===== src/rtl/cell_mon_pkg.sv =====
// Shared definitions for the multi-cell health monitor.
//   zone_t   : charge zone of one cell, ordered LOW < MID < HEALTHY < FULL so
//              that "higher zone" comparisons follow the numeric encoding.
//   raw_zone : threshold-only classification of a level, without hysteresis.
package cell_mon_pkg;

  typedef enum logic [1:0] {
    ZONE_LOW     = 2'd0,
    ZONE_MID     = 2'd1,
    ZONE_HEALTHY = 2'd2,
    ZONE_FULL    = 2'd3
  } zone_t;

  // LOW wins over every other zone, then FULL (levels above FULL_LVL are
  // still FULL), then HEALTHY; everything in between is MID.
  function automatic zone_t raw_zone(input int unsigned lvl,
                                     input int unsigned low_lvl,
                                     input int unsigned healthy_lvl,
                                     input int unsigned full_lvl);
    if (lvl <= low_lvl)
      return ZONE_LOW;
    else if (lvl >= full_lvl)
      return ZONE_FULL;
    else if (lvl >= healthy_lvl)
      return ZONE_HEALTHY;
    else
      return ZONE_MID;
  endfunction

endpackage


===== src/rtl/cell_zone_tracker.sv =====
// Per-cell supervisor: zone FSM with hysteresis, zone-entry pulses,
// persistent-overvoltage counter and the latched overcharge alert.
// Ports:
//   clk, reset        : clock, synchronous active-high reset
//   sample_valid      : level/voltage valid this cycle
//   level, voltage    : this cell's sample
//   ack_fault         : request to clear the alert (honoured only when the
//                       overvoltage counter is already zero)
//   pulse_low/healthy/full : one-cycle zone-entry pulses (registered)
//   overcharge_alert  : latched alert (registered)
//   in_full           : cell currently in FULL, used for the pack enable
module cell_zone_tracker
  import cell_mon_pkg::*;
#(
  parameter int unsigned LVL_W       = 8,
  parameter int unsigned V_W         = 8,
  parameter int unsigned LOW_LVL     = 20,
  parameter int unsigned HEALTHY_LVL = 80,
  parameter int unsigned FULL_LVL    = 100,
  parameter int unsigned HYST        = 2,
  parameter int unsigned V_MAX       = 240,
  parameter int unsigned OV_PERSIST  = 4
) (
  input  logic             clk,
  input  logic             reset,
  input  logic             sample_valid,
  input  logic [LVL_W-1:0] level,
  input  logic [V_W-1:0]   voltage,
  input  logic             ack_fault,
  output logic             pulse_low,
  output logic             pulse_healthy,
  output logic             pulse_full,
  output logic             overcharge_alert,
  output logic             in_full
);

  localparam int unsigned CNT_W = $clog2(OV_PERSIST + 1);
  localparam logic [CNT_W-1:0] CNT_MAX = CNT_W'(OV_PERSIST);

  zone_t            zone_reg;
  zone_t            zone_next;
  zone_t            raw;
  logic             init_reg;
  logic             pulse_low_reg;
  logic             pulse_healthy_reg;
  logic             pulse_full_reg;
  logic [CNT_W-1:0] ov_cnt_reg;
  logic [CNT_W-1:0] ov_cnt_next;
  logic             alert_reg;
  logic             alert_set;
  logic             alert_clr;
  logic [31:0]      lvl32;

  assign lvl32 = 32'(level);
  assign raw   = raw_zone(lvl32, LOW_LVL, HEALTHY_LVL, FULL_LVL);

  // Zone transition with hysteresis. Upward moves are immediate except out
  // of LOW; allowed downward moves land directly on the raw zone.
  always_comb begin
    zone_next = zone_reg;
    case (zone_reg)
      ZONE_LOW: begin
        if (lvl32 >= LOW_LVL + HYST)
          zone_next = raw;
      end
      ZONE_MID: begin
        zone_next = raw;
      end
      ZONE_HEALTHY: begin
        if (raw == ZONE_FULL || lvl32 < HEALTHY_LVL - HYST)
          zone_next = raw;
      end
      ZONE_FULL: begin
        if (lvl32 < FULL_LVL - HYST)
          zone_next = raw;
      end
      default: zone_next = raw;
    endcase
  end

  // Saturating count of consecutive over-threshold samples.
  always_comb begin
    ov_cnt_next = ov_cnt_reg;
    if (sample_valid) begin
      if (32'(voltage) > V_MAX)
        ov_cnt_next = (ov_cnt_reg == CNT_MAX) ? ov_cnt_reg : ov_cnt_reg + 1'b1;
      else
        ov_cnt_next = '0;
    end
  end

  // The clear looks at the counter as it stands, so an ack only works once a
  // good sample has already been seen; set takes priority over clear.
  assign alert_set = sample_valid && (ov_cnt_next == CNT_MAX);
  assign alert_clr = ack_fault && (ov_cnt_reg == '0);

  always_ff @(posedge clk) begin
    if (reset) begin
      zone_reg          <= ZONE_MID;
      init_reg          <= 1'b1;
      pulse_low_reg     <= 1'b0;
      pulse_healthy_reg <= 1'b0;
      pulse_full_reg    <= 1'b0;
      ov_cnt_reg        <= '0;
      alert_reg         <= 1'b0;
    end else begin
      pulse_low_reg     <= 1'b0;
      pulse_healthy_reg <= 1'b0;
      pulse_full_reg    <= 1'b0;
      if (sample_valid) begin
        ov_cnt_reg <= ov_cnt_next;
        if (init_reg) begin
          // First sample loads the zone silently.
          zone_reg <= raw;
          init_reg <= 1'b0;
        end else begin
          zone_reg          <= zone_next;
          pulse_low_reg     <= (zone_next == ZONE_LOW) && (zone_reg != ZONE_LOW);
          pulse_healthy_reg <= (zone_next == ZONE_HEALTHY) &&
                               (zone_reg == ZONE_LOW || zone_reg == ZONE_MID);
          pulse_full_reg    <= (zone_next == ZONE_FULL) && (zone_reg != ZONE_FULL);
        end
      end
      if (alert_set)
        alert_reg <= 1'b1;
      else if (alert_clr)
        alert_reg <= 1'b0;
    end
  end

  assign pulse_low        = pulse_low_reg;
  assign pulse_healthy    = pulse_healthy_reg;
  assign pulse_full       = pulse_full_reg;
  assign overcharge_alert = alert_reg;
  assign in_full          = (zone_reg == ZONE_FULL);

endmodule


===== src/rtl/multi_cell_health_monitor.sv =====
// Pack-level battery supervisor for N_CELLS cells.
// Ports:
//   clk, reset        : clock, synchronous active-high reset
//   sample_valid      : level/voltage buses valid this cycle
//   level, voltage    : packed per-cell samples, cell i at [i*W +: W]
//   ack_fault         : request to clear latched overcharge alerts
//   pulse_low/healthy/full : per-cell one-cycle zone-entry pulses
//   overcharge_alert  : per-cell latched alerts
//   any_fault         : OR of the alerts (one cycle behind them)
//   fault_cell        : lowest alerting cell index, 0 when none
//   charge_en         : low while any cell is alerting or FULL
//   min_level         : minimum level of the last valid sample
module multi_cell_health_monitor
  import cell_mon_pkg::*;
#(
  parameter int unsigned N_CELLS     = 4,
  parameter int unsigned LVL_W       = 8,
  parameter int unsigned V_W         = 8,
  parameter int unsigned LOW_LVL     = 20,
  parameter int unsigned HEALTHY_LVL = 80,
  parameter int unsigned FULL_LVL    = 100,
  parameter int unsigned HYST        = 2,
  parameter int unsigned V_MAX       = 240,
  parameter int unsigned OV_PERSIST  = 4,
  localparam int unsigned FC_W       = (N_CELLS > 1) ? $clog2(N_CELLS) : 1
) (
  input  logic                     clk,
  input  logic                     reset,
  input  logic                     sample_valid,
  input  logic [N_CELLS*LVL_W-1:0] level,
  input  logic [N_CELLS*V_W-1:0]   voltage,
  input  logic                     ack_fault,
  output logic [N_CELLS-1:0]       pulse_low,
  output logic [N_CELLS-1:0]       pulse_healthy,
  output logic [N_CELLS-1:0]       pulse_full,
  output logic [N_CELLS-1:0]       overcharge_alert,
  output logic                     any_fault,
  output logic [FC_W-1:0]          fault_cell,
  output logic                     charge_en,
  output logic [LVL_W-1:0]         min_level
);

  logic [N_CELLS-1:0] alert_w;
  logic [N_CELLS-1:0] full_w;
  logic [FC_W-1:0]    fault_cell_next;
  logic [LVL_W-1:0]   min_level_next;
  logic               any_fault_reg;
  logic [FC_W-1:0]    fault_cell_reg;
  logic               charge_en_reg;
  logic [LVL_W-1:0]   min_level_reg;

  for (genvar gi = 0; gi < N_CELLS; gi++) begin : g_cell
    cell_zone_tracker #(
      .LVL_W      (LVL_W),
      .V_W        (V_W),
      .LOW_LVL    (LOW_LVL),
      .HEALTHY_LVL(HEALTHY_LVL),
      .FULL_LVL   (FULL_LVL),
      .HYST       (HYST),
      .V_MAX      (V_MAX),
      .OV_PERSIST (OV_PERSIST)
    ) u_tracker (
      .clk             (clk),
      .reset           (reset),
      .sample_valid    (sample_valid),
      .level           (level[gi*LVL_W +: LVL_W]),
      .voltage         (voltage[gi*V_W +: V_W]),
      .ack_fault       (ack_fault),
      .pulse_low       (pulse_low[gi]),
      .pulse_healthy   (pulse_healthy[gi]),
      .pulse_full      (pulse_full[gi]),
      .overcharge_alert(alert_w[gi]),
      .in_full         (full_w[gi])
    );
  end

  // Scan downward so the lowest alerting index is the last one written.
  always_comb begin
    fault_cell_next = '0;
    for (int i = N_CELLS - 1; i >= 0; i--) begin
      if (alert_w[i])
        fault_cell_next = FC_W'(i);
    end
  end

  always_comb begin
    min_level_next = level[LVL_W-1:0];
    for (int i = 1; i < N_CELLS; i++) begin
      if (level[i*LVL_W +: LVL_W] < min_level_next)
        min_level_next = level[i*LVL_W +: LVL_W];
    end
  end

  always_ff @(posedge clk) begin
    if (reset) begin
      any_fault_reg  <= 1'b0;
      fault_cell_reg <= '0;
      charge_en_reg  <= 1'b1;
      min_level_reg  <= '0;
    end else begin
      any_fault_reg  <= |alert_w;
      fault_cell_reg <= fault_cell_next;
      charge_en_reg  <= !((|alert_w) || (|full_w));
      if (sample_valid)
        min_level_reg <= min_level_next;
    end
  end

  assign overcharge_alert = alert_w;
  assign any_fault        = any_fault_reg;
  assign fault_cell       = fault_cell_reg;
  assign charge_en        = charge_en_reg;
  assign min_level        = min_level_reg;

endmodule


===== config.mk =====
export PLATFORM = asap7
export DESIGN_NAME = multi_cell_health_monitor
export DESIGN_NICKNAME = d
export VERILOG_FILES = /design/src/rtl/cell_mon_pkg.sv /design/src/rtl/cell_zone_tracker.sv /design/src/rtl/multi_cell_health_monitor.sv
export SDC_FILE = /design/constraint.sdc
export NUM_CORES = 1
export LEC_CHECK = 0
export BUFFER_PORTS_ARGS = -buffer_cell BUFx2_ASAP7_75t_R
export CAP_MARGIN = 25
export CORE_ASPECT_RATIO = 1.25
export CORE_UTILIZATION = 50
export CORNER = TC
export CTS_CLUSTER_DIAMETER = 15
export DETAILED_ROUTE_END_ITERATION = 10
export PLACE_DENSITY = 0.75
export SLEW_MARGIN = 0
export SYNTH_ARGS = -nofsm -noshare
export SYNTH_HDL_FRONTEND = slang
export SYNTH_SLANG_ARGS = --single-unit

===== constraint.sdc =====
# times in ps, capacitances in fF
create_clock -name clk -period 785 [get_ports clk]
set_input_delay 157 -clock clk [delete_from_list [all_inputs] [get_ports clk]]
set_output_delay 157 -clock clk [all_outputs]
set_load 10 [all_outputs]

==> results of run 1 <==
cell families after synthesis:
logic type                 share of synthesized area (%)
and+or+nand+nor                                     30.8
AOI/OAI and AO/OA                                   30.5
buffers and inverters                               12.4
DFF                                                 23.2
xor gates and xnor gates                            2.92
adders and majority gates                          0.213
where the power goes:
part           total [W]  switching [W]  internal, W
clock network  0.0000461      0.0000226    0.0000235
logic          0.0000776      0.0000428    0.0000347
registers      0.0000793     0.00000235    0.0000770
final timing paths:
check,to,slack [ps],cells past startpoint
worst max-delay path,min_level[0],145,14
worst min-delay path,fault_cell[1],66,1
worst max register to register,g_cell[1].u_tracker.zone_reg[0],519,8
worst min register to register,fault_cell[1],66,1
layout by cell type, fill, tap and decap left out, types with 4 or more instances in the layout:
cell      instances
AND2x2           20
AND3x1           36
AND4x1           21
AND5x1            4
AO211x2           5
AO21x1           55
AO22x1            9
AOI211x1          4
AOI21x1          10
BUFx2            96
BUFx4             5
DFFHQNx1         49
INVx1            84
NAND2x1          37
NOR2x1           31
OA211x2          29
OA21x2           42
OAI21x1           4
OR2x2            13
OR3x1            24
OR4x1            10
XNOR2x2           6
area by class of cell:
class                      instances  area share (%)
timing repair buffer              96            10.3
sequential                        49            20.9
clock buffer                       8            1.45
inverter                          86            5.55
multi-input combinational        385            58.0
tap                               90            3.84
routing by layer:
layer,vias up,GRT usage (%),wire (um)
M1,2061,-,-
M2,2591,18.4,446
M3,270,19.8,672
M4,62,1.79,108
M5,0,3.70,66
M6,0,0,0
M7,-,0,0
per-stage QoR:
step,cell area [um2],power [W],hold slack (ps),setup slack (ps)
final,68.3,0.000203,66.1,145
after detailed placement,67.3,0.000160,65.7,86.1
after CTS,68.3,0.000203,65.4,150
after global routing,68.3,0.000209,67.1,130
after floorplan,61.5,0.000148,63.0,135
after global placement,67.3,0.000159,66.2,95.9
==> run_results.csv, run 1 <==
group,metric,value,unit
setup_path,worstPathCellList,"BUFx2 > XOR2x1 > OR4x1 > AOI211x1 > AO211x2 > AND2x4 > AND5x2 > AO211x2 > AO22x1 > OA211x2 > AND3x1 > AOI211x1 > AO21x1 > OA21x2",
power_and_ir_drop,powerDensity,2970,mW/mm2
synthesis,synth_top_area_cell,"DFFHQNx1",
job,maxCapViolations,0,
floorplan,start_util,51.2,%
clock_tree,cts_setup_buffers,0,
floorplan,die_width,11.9,um
cells_and_area,multiInputGateArea,39.6,um2
clock_tree,clk_path_buf_depth,2,
setup_path,crit_type,"primary input to flip-flop",
floorplan,dieArea,172,um2
drt,drtAntennaViolNets,0,
synthesis,synth.top_cells.by_count,"INVx1 (84), AO21x1 (55), DFFHQNx1 (49), OA21x2 (42), NAND2x1 (37)",
setup_path,cp_slowest_cell,"AO211x2",
drt,dr.first_iter.drc_count,147,
setup_path,critPathMaxStageDelay,54,ps
synthesis,async_reset_ff_share,0,%
worst_hold_path,hold_path.class,"flip-flop to flip-flop",
timing,maxSlewViolCount,0,
placement,portBuffers,95,
synthesis,yosys_register_bits,49,
floorplan,die_height,14.4,um
timing,fmax,1560,MHz
power_and_ir_drop,p_leak,56.9,nW
clock_tree,ctsRootBufferMaster,"BUFx4",
synthesis,syn_inst,563,
global_route,grt_pass1_vias,4739,
floorplan,io_pins,96,
drt,vias_per_cell,6.98,
clock_tree,cts_buffers,5,
placement,dpl.cell_count,706,
setup_path,cp-end-kind,"flip-flop",
synthesis,synth_area_per_cell,0.109,um2
cells_and_area,final_core_util,56.9,%
worst_hold_path,hp-start,"g_cell[1].u_tracker.overcharge_alert",
setup_path,crit_path_max_fanout,17,
cells_and_area,final_nets,691,
cells_and_area,fillerInstances,721,
timing,finClkSkew,4.09,ps
cells_and_area,instances_no_fill,714,
global_route,grt.total_usage,9.08,%
timing,period_needed,640,ps
clock_tree,cts_sinks,49,
synthesis,synthesis.nets,631,
drt,vias,4984,
clock_tree,cts_tree,"done",
setup_path,r2r-start,"g_cell[1].u_tracker.zone_reg[1]",
timing,finalHoldViolCount,0,
drt,dr.pass1.iters,4,
clock_tree,cts_max_level,2,
setup_path,crit_family,"compound AO/OA/AOI/OAI gates",
timing,rsz0062_at_grt,"no",
global_route,grt_pass1_wl,2070,um
timing,worst_pin_slew,203,ps
clock_tree,clock_latency,58,ps
global_route,gr-total-overflow,0,
synthesis,yosysUniqueCellTypes,45,
synthesis,synth_ff_type,"DFFHQNx1",
cells_and_area,seq_area,14.3,um2
cells_and_area,antenna_cells,0,
synthesis,synthTopCellsByArea,"DFFHQNx1 (23%), AO21x1 (7.8%), OA21x2 (7.0%)",
timing,fin_setup_tns,0,ps
power_and_ir_drop,ir_worst_vdd,1130,uV
synthesis,ys_seq_area_share,23.2,%
clock_tree,cts_hold_buf,0,
floorplan,coreArea,120,um2
placement,hpwlAfterDp,1050,um
cells_and_area,drive_above_1_share,38.0,%
synthesis,synth_most_common_cell,"INVx1",
timing,maxSlewHeadroom,36.5,%
setup_path,start_kind,"primary input",
timing,min_period_over_period,81.6,%
setup_path,crit_required,840,ps
placement,gp_congestion,0.545,
outcome,status,"complete, no violations",
clock_tree,clk_pin_slew,27,ps
setup_path,cp.arrival,695,ps
clock_tree,cts_resized,0,
synthesis,synthesis.area,61.5,um2
drt,wl_per_cell,1.81,um
setup_path,critPathLaunch,"level[12]",
cells_and_area,largest_register_ff_count,12,
synthesis,netlist.area_leader.share,23.2,%
setup_path,worstPathBufferInverterCount,1,
drt,drc_errors,0,
timing,setup_viol,0,
synthesis,yosys_warnings,1,
cells_and_area,area_growth,11.1,%
floorplan,rows,45,
drt,routed_wl,1290,um
global_route,grt_max_degree,40,
No activity file was read; power rests on OpenSTA's default activity.
==> inputs of run 2 (changes only) <==
--- a/config.mk
+++ b/config.mk
@@ -5,6 +5,7 @@
 export SDC_FILE = /design/constraint.sdc
 export NUM_CORES = 1
 export LEC_CHECK = 0
+export ABC_AREA = 1
 export BUFFER_PORTS_ARGS = -buffer_cell BUFx2_ASAP7_75t_R
 export CAP_MARGIN = 25
 export CORE_ASPECT_RATIO = 1.25
@@ -12,7 +13,7 @@
 export CORNER = TC
 export CTS_CLUSTER_DIAMETER = 15
 export DETAILED_ROUTE_END_ITERATION = 10
-export PLACE_DENSITY = 0.75
+export PLACE_DENSITY = 0.77
 export SLEW_MARGIN = 0
 export SYNTH_ARGS = -nofsm -noshare
 export SYNTH_HDL_FRONTEND = slang
==> constraint.sdc (replaced) <==
# times in ps, capacitances in fF
create_clock -name clk -period 550 [get_ports clk]
set_input_delay 110 -clock clk [delete_from_list [all_inputs] [get_ports clk]]
set_output_delay 110 -clock clk [all_outputs]
set_load 10 [all_outputs]
==> run_results.csv, run 2 <==
group,metric,value,unit
cells_and_area,largest_register_ff_count,12,
cells_and_area,area_growth,20.7,%
cells_and_area,final_cell_mix,"INVx1 (123), BUFx2 (95), NOR2x1 (69), BUFx3 (65), AOI21x1 (64)",
cells_and_area,drive_above_1_share,34.2,%
floorplan,coreArea,136,um2
clock_tree,clk_path_buf_depth,2,
setup_path,cp_slowest_cell,"XNOR2x2",
global_route,gr-total-overflow,0,
drt,vias_per_cell,6.44,
power_and_ir_drop,pwr-share-clk,21.0,%
power_and_ir_drop,p_int,0.000213,W
power_and_ir_drop,ir_worst_vdd,2810,uV
synthesis,synth.top_cells.by_count,"INVx1 (123), NOR2x1 (70), AOI21x1 (64), NAND2x1 (59), DFFHQNx1 (49)",
clock_tree,clock_latency,59,ps
setup_path,crit_type,"primary input to flip-flop",
drt,dr.first_iter.drc_count,109,
power_and_ir_drop,seqPwrFrac,32.8,%
timing,finalHoldViolCount,0,
synthesis,synth_ff_type,"DFFHQNx1",
drt,wl_m2,505,um
synthesis,async_reset_ff_share,0,%
setup_path,critPathMaxStageDelay,38,ps
clock_tree,cts_buffers,5,
global_route,grt_pass1_vias,5597,
placement,place_ws,-35.8,ps
global_route,grt_max_degree,28,
timing,fin_ws,20.8,ps
power_and_ir_drop,p_comb_share,46.2,%
outcome,status,"complete, no violations",
clock_tree,cts_resized,0,
setup_path,crit_path_max_fanout,20,
setup_path,cp.arrival,573,ps
timing,maxSlewViolCount,0,
placement,portBuffers,95,
setup_path,worstPathBufferInverterCount,5,
clock_tree,cts_setup_buffers,0,
power_and_ir_drop,switchingPower,0.000133,W
floorplan,die_height,15.2,um
job,maxCapViolations,0,
synthesis,synth_most_common_cell,"INVx1",
synthesis,netlist.area_leader.share,20.4,%
timing,finClkSkew,3.74,ps
drt,wl_m4,110,um
clock_tree,clk_pin_slew,29,ps
synthesis,yosys_warnings,1,
clock_tree,cts_hold_buf,0,
clock_tree,cts_max_level,2,
synthesis,syn_inst,667,
synthesis,synth_top_area_cell,"DFFHQNx1",
drt,drc_errors,0,
placement,hpwlAfterDp,1270,um
floorplan,die_width,12.6,um
setup_path,crit_required,594,ps
synthesis,synthesis.area,70.1,um2
drt,vias,5773,
synthesis,synthTopCellsByArea,"DFFHQNx1 (20%), AOI21x1 (11%), NOR2x1 (8.7%)",
worst_hold_path,hold_path.class,"flip-flop to flip-flop",
timing,fmax,1890,MHz
setup_path,worstPathCellList,"BUFx2 > XNOR2x2 > NAND2x1 > OAI21x1 > INVx3 > AOI21x1 > OAI21x1 > NAND2x1 > OAI21x1 > INVx1 > OAI21x1 > BUFx6f > NOR2x1 > NOR2x1 > OAI21x1 > NOR2x1 > NAND2x1 > INVx1 > AOI21x1 > NAND2x1 > NAND2x1 > AOI21x1",
power_and_ir_drop,p_leak,71.5,nW
floorplan,dieArea,192,um2
timing,period_needed,529,ps
drt,routed_wl,1460,um
global_route,grt.total_usage,9.38,%
timing,rsz0062_at_grt,"no",
setup_path,start_kind,"primary input",
power_and_ir_drop,powerDensity,4090,mW/mm2
setup_path,cp-end-kind,"flip-flop",
clock_tree,cts_tree,"done",
timing,fin_setup_tns,0,ps
drt,drtAntennaViolNets,0,
floorplan,rows,48,
timing,worst_pin_slew,118,ps
placement,dpl_cell_area,83.6,um2
floorplan,start_util,51.4,%
timing,min_period_over_period,96.2,%
cells_and_area,stdcell_area,84.7,um2
clock_tree,ctsRootBufferMaster,"BUFx4",
floorplan,io_pins,96,
timing,setup_viol,0,
cells_and_area,final_common_cell,"INVx1",
synthesis,synthesis.nets,735,
global_route,grt_pass1_wl,2430,um
setup_path,crit_family,"compound AO/OA/AOI/OAI gates",
cells_and_area,antenna_cells,0,
timing,maxSlewHeadroom,63.0,%
clock_tree,cts_sinks,49,
synthesis,ys_seq_area_share,20.4,%
drt,wl_m3,790,um
drt,wl_per_cell,1.63,um
synthesis,yosysUniqueCellTypes,30,
synthesis,synth_area_per_cell,0.105,um2
synthesis,yosys_register_bits,49,
power_and_ir_drop,swShare,38.5,%
drt,dr.pass1.iters,4,
cells_and_area,final_nets,868,
placement,gp_congestion,0.562,
run 2: area by class of cell:
class / instances / area (um2)
Timing Repair Buffer: 168 / 13.8
Inverter: 127 / 5.66
Fill cell: 756 / 51.8
Sequential cell: 49 / 14.3
Clock inverter: 2 / 0.175
Tap cell: 96 / 2.80
Multi-Input combinational cell: 449 / 47.0
Clock buffer: 6 / 0.948
run 2: worst register-to-register path, delay by kind of cell (launching register included):
kind | cells | stage delay (ps)
AOI/OAI and AO/OA | 4 | 103
buffers and inverters | 2 | 33
DFF | 1 | 71
and+or+nand+nor | 3 | 54
run 2: path summary, 6_finish.rpt:
| path | cells after the start | slack [ps] | from | to |
|---|---|---|---|---|
| max reg2reg | 9 | 289 | g_cell[0].u_tracker.zone_reg[0] | g_cell[0].u_tracker.zone_reg[1] |
| max | 22 | 21 | level[15] | min_level[6] |
| min reg2reg | 1 | 64 | g_cell[1].u_tracker.overcharge_alert | fault_cell[1] |
| min | 1 | 64 | g_cell[1].u_tracker.overcharge_alert | fault_cell[1] |
run 2: layer usage:
layer | global-route usage, % | part of all wire [%] | vias to the layer above
M1 | - | - | 2420
M2 | 18.4 | 34 | 3006
M3 | 21.7 | 54 | 288
M4 | 2.00 | 7.5 | 59
M5 | 2.85 | 3.9 | 0
M6 | 0 | 0 | 0
M7 | 0 | 0 | -
run 2: cells by family (layout without fill, tap and decap cells):
kind of cell | count (synthesis) | in the layout | synth area share [%]
buffers and inverters | 169 | 303 | 12.7
AND/OR/NAND/NOR | 242 | 242 | 32.6
flip-flops | 49 | 49 | 20.4
AO/OA/AOI/OAI | 193 | 193 | 31.1
XOR/XNOR | 14 | 14 | 3.24
run 2: power by group through the flow:
stage	Sequential, W	Clock [W]	Combinational, W
2_1_floorplan	0.000117	0	0.000122
3_3_place_gp	0.000118	0	0.000157
3_5_place_dp	0.000118	0	0.000160
4_1_cts	0.000114	0.0000735	0.000160
5_1_grt	0.000114	0.0000768	0.000167
6_report	0.000113	0.0000726	0.000160
run 2: per-stage QoR:
stage / cells / hold slack, ps / utilization, % / total power, W
final: 897 / 64.0 / 62.1 / 0.000346
after global routing: 897 / 67.2 / 62.1 / 0.000358
after CTS: 897 / 64.1 / 62.1 / 0.000347
after detailed placement: 889 / 64.8 / 61.2 / 0.000278
after global placement: 889 / 64.6 / 61.2 / 0.000275
after floorplan: 667 / 62.2 / - / 0.000239
==> inputs of run 3 (changes only) <==
--- a/config.mk
+++ b/config.mk
@@ -6,14 +6,14 @@
 export NUM_CORES = 1
 export LEC_CHECK = 0
 export ABC_AREA = 1
-export BUFFER_PORTS_ARGS = -buffer_cell BUFx2_ASAP7_75t_R
-export CAP_MARGIN = 25
 export CORE_ASPECT_RATIO = 1.25
 export CORE_UTILIZATION = 50
 export CORNER = TC
 export CTS_CLUSTER_DIAMETER = 15
 export DETAILED_ROUTE_END_ITERATION = 10
-export PLACE_DENSITY = 0.77
+export DONT_BUFFER_PORTS = 1
+export PLACE_DENSITY = 0.7
+export REMOVE_ABC_BUFFERS = 1
 export SLEW_MARGIN = 0
 export SYNTH_ARGS = -nofsm -noshare
 export SYNTH_HDL_FRONTEND = slang
==> run_results.csv, run 3 (synthesis results as in run 2) <==
group,metric,value,unit
setup_path,crit_family,"simple AND/OR/NAND/NOR gates",
setup_path,start_kind,"primary input",
timing,period_needed,496,ps
timing,finalHoldViolCount,0,
cells_and_area,drive_above_1_share,22.9,%
timing,timing.hold.ws,40.4,ps
power_and_ir_drop,p_comb_share,43.9,%
floorplan,rows,48,
clock_tree,cts_buffers,5,
drt,routed_wl,1420,um
placement,portBuffers,0,
clock_tree,clk_pin_slew,28,ps
drt,vias_per_cell,6.68,
clock_tree,clk_path_buf_depth,2,
setup_path,worstPathCellList,"XNOR2x2 > NAND2x1 > NOR2x2 > INVx1 > NOR2x2 > OAI21x1 > AOI21x1 > NOR2x1 > OAI21x1 > INVx1 > OAI21x1 > BUFx6f > NOR2x2 > OAI21x1 > NAND2x1 > NOR2x1 > NAND2x1 > INVx1 > AOI21x1 > NAND2x1 > NAND2x1 > AOI21x1",
floorplan,die_width,12.6,um
cells_and_area,final_cell_mix,"INVx1 (123), NOR2x1 (70), AOI21x1 (64), NAND2x1 (59), DFFHQNx1 (49)",
power_and_ir_drop,pwr-share-clk,19.9,%
timing,worst_pin_slew,160,ps
setup_path,critPathMaxStageDelay,38,ps
power_and_ir_drop,seqPwrFrac,36.2,%
power_and_ir_drop,ir_worst_vdd,2430,uV
power_and_ir_drop,switchingPower,0.000121,W
setup_path,cp_slowest_cell,"AOI21x1",
global_route,grt_pass1_vias,5073,
job,maxCapViolations,0,
setup_path,worstPathBufferInverterCount,4,
outcome,status,"complete, no violations",
clock_tree,clock_latency,59,ps
timing,finClkSkew,4.28,ps
cells_and_area,antenna_cells,0,
setup_path,cp-end-kind,"flip-flop",
clock_tree,cts_hold_buf,0,
power_and_ir_drop,powerDensity,4150,mW/mm2
timing,min_period_over_period,90.2,%
worst_hold_path,hold_path.class,"primary input to flip-flop",
cells_and_area,instances_no_fill,782,
floorplan,dieArea,192,um2
clock_tree,cts_max_level,2,
clock_tree,cts_resized,0,
clock_tree,cts_setup_buffers,0,
setup_path,crit_required,605,ps
cells_and_area,final_common_cell,"INVx1",
cells_and_area,final_nets,753,
placement,dpl.cell_count,774,
placement,gp_congestion,0.566,
drt,dr.pass1.iters,3,
timing,setup_viol,0,
setup_path,crit_type,"primary input to flip-flop",
drt,drc_errors,0,
setup_path,r2r_slack,296,ps
clock_tree,cts_tree,"done",
placement,hpwlAfterDp,1220,um
setup_path,path_common_cell,"NAND2x1",
timing,rsz0062_at_grt,"no",
floorplan,coreArea,136,um2
power_and_ir_drop,p_leak,60.7,nW
timing,fmax,2010,MHz
clock_tree,cts_sinks,49,
cells_and_area,area_growth,7.69,%
timing,maxSlewHeadroom,49.9,%
drt,drtAntennaViolNets,0,
cells_and_area,largest_register_ff_count,12,
power_and_ir_drop,p_int,0.000192,W
floorplan,die_height,15.2,um
setup_path,crit_path_max_fanout,14,
floorplan,io_pins,96,
floorplan,start_util,51.4,%
drt,dr.first_iter.drc_count,89,
drt,vias,5226,
global_route,grt.total_usage,8.98,%
global_route,gr-total-overflow,0,
global_route,grt_max_degree,28,
setup_path,cp.arrival,551,ps
drt,wl_per_cell,1.81,um
global_route,grt_pass1_wl,2310,um
power_and_ir_drop,swShare,38.6,%
clock_tree,ctsRootBufferMaster,"BUFx4",
timing,maxSlewViolCount,0,
run 3: path summary, 6_finish.rpt:
kind                                   startpoint                                 to  depth (start not counted)
setup / recovery                         level[7]                       min_level[5]                         22
hold / removal                              reset                       min_level[4]                          1
setup reg to reg  g_cell[0].u_tracker.zone_reg[0]    g_cell[0].u_tracker.zone_reg[1]                          9
hold reg to reg   g_cell[0].u_tracker.zone_reg[1]  g_cell[0].u_tracker.pulse_healthy                          1
run 3: through the flow:
| step | TNS [ps] | total power, W | instance area, um2 | setup slack (ps) | util (%) |
|---|---|---|---|---|---|
| after global placement | -0.528 | 0.000254 | 74.6 | -0.528 | 54.7 |
| after floorplan | -1379 | 0.000229 | 66.8 | -197 | - |
| final | 0 | 0.000313 | 75.5 | 53.7 | 55.4 |
| after detailed placement | -52.6 | 0.000256 | 74.6 | -8.59 | 54.7 |
| after global routing | 0 | 0.000324 | 75.5 | 37.5 | 55.4 |
| after CTS | 0 | 0.000315 | 75.5 | 54.8 | 55.4 |
run 3: metal layers:
metal  routed length (um)  share of wire (%)  track usage, %  vias to the layer above
M2                    503                 36            17.8                     2736
M3                    728                 51            19.8                      249
M1                      -                  -               -                     2191
M6                      0                  0               0                        0
M5                     67                4.7            3.02                        0
M7                      0                  0               0                        -
M4                    114                8.1            2.61                       50
run 3: worst register-to-register path: stages, from the launching register on:
cell,delay [ps]
DFFHQNx1,70
NOR2x1,20
INVx1,18
AOI21x1,15
OA21x2,27
NOR2x1,12
INVx1,14
OA211x2,37
AO21x1,22
AND2x2,19
run 3: cell type report:
type | instances | area (um2)
clock inverters | 2 | 0.204
well taps | 96 | 2.80
flip-flops and latches | 49 | 14.3
repair buffers | 53 | 4.99
fillers | 739 | 60.9
inverters | 127 | 5.61
multi-input cells | 449 | 46.9
clock buffers | 6 | 0.714
run 3: power groups by stage:
stage	clock network (W)	registers, W	logic, W
3_3_place_gp	0	0.000118	0.000136
2_1_floorplan	0	0.000118	0.000111
6_report	0.0000623	0.000114	0.000137
4_1_cts	0.0000635	0.000114	0.000138
5_1_grt	0.0000667	0.000114	0.000144
3_5_place_dp	0	0.000118	0.000138
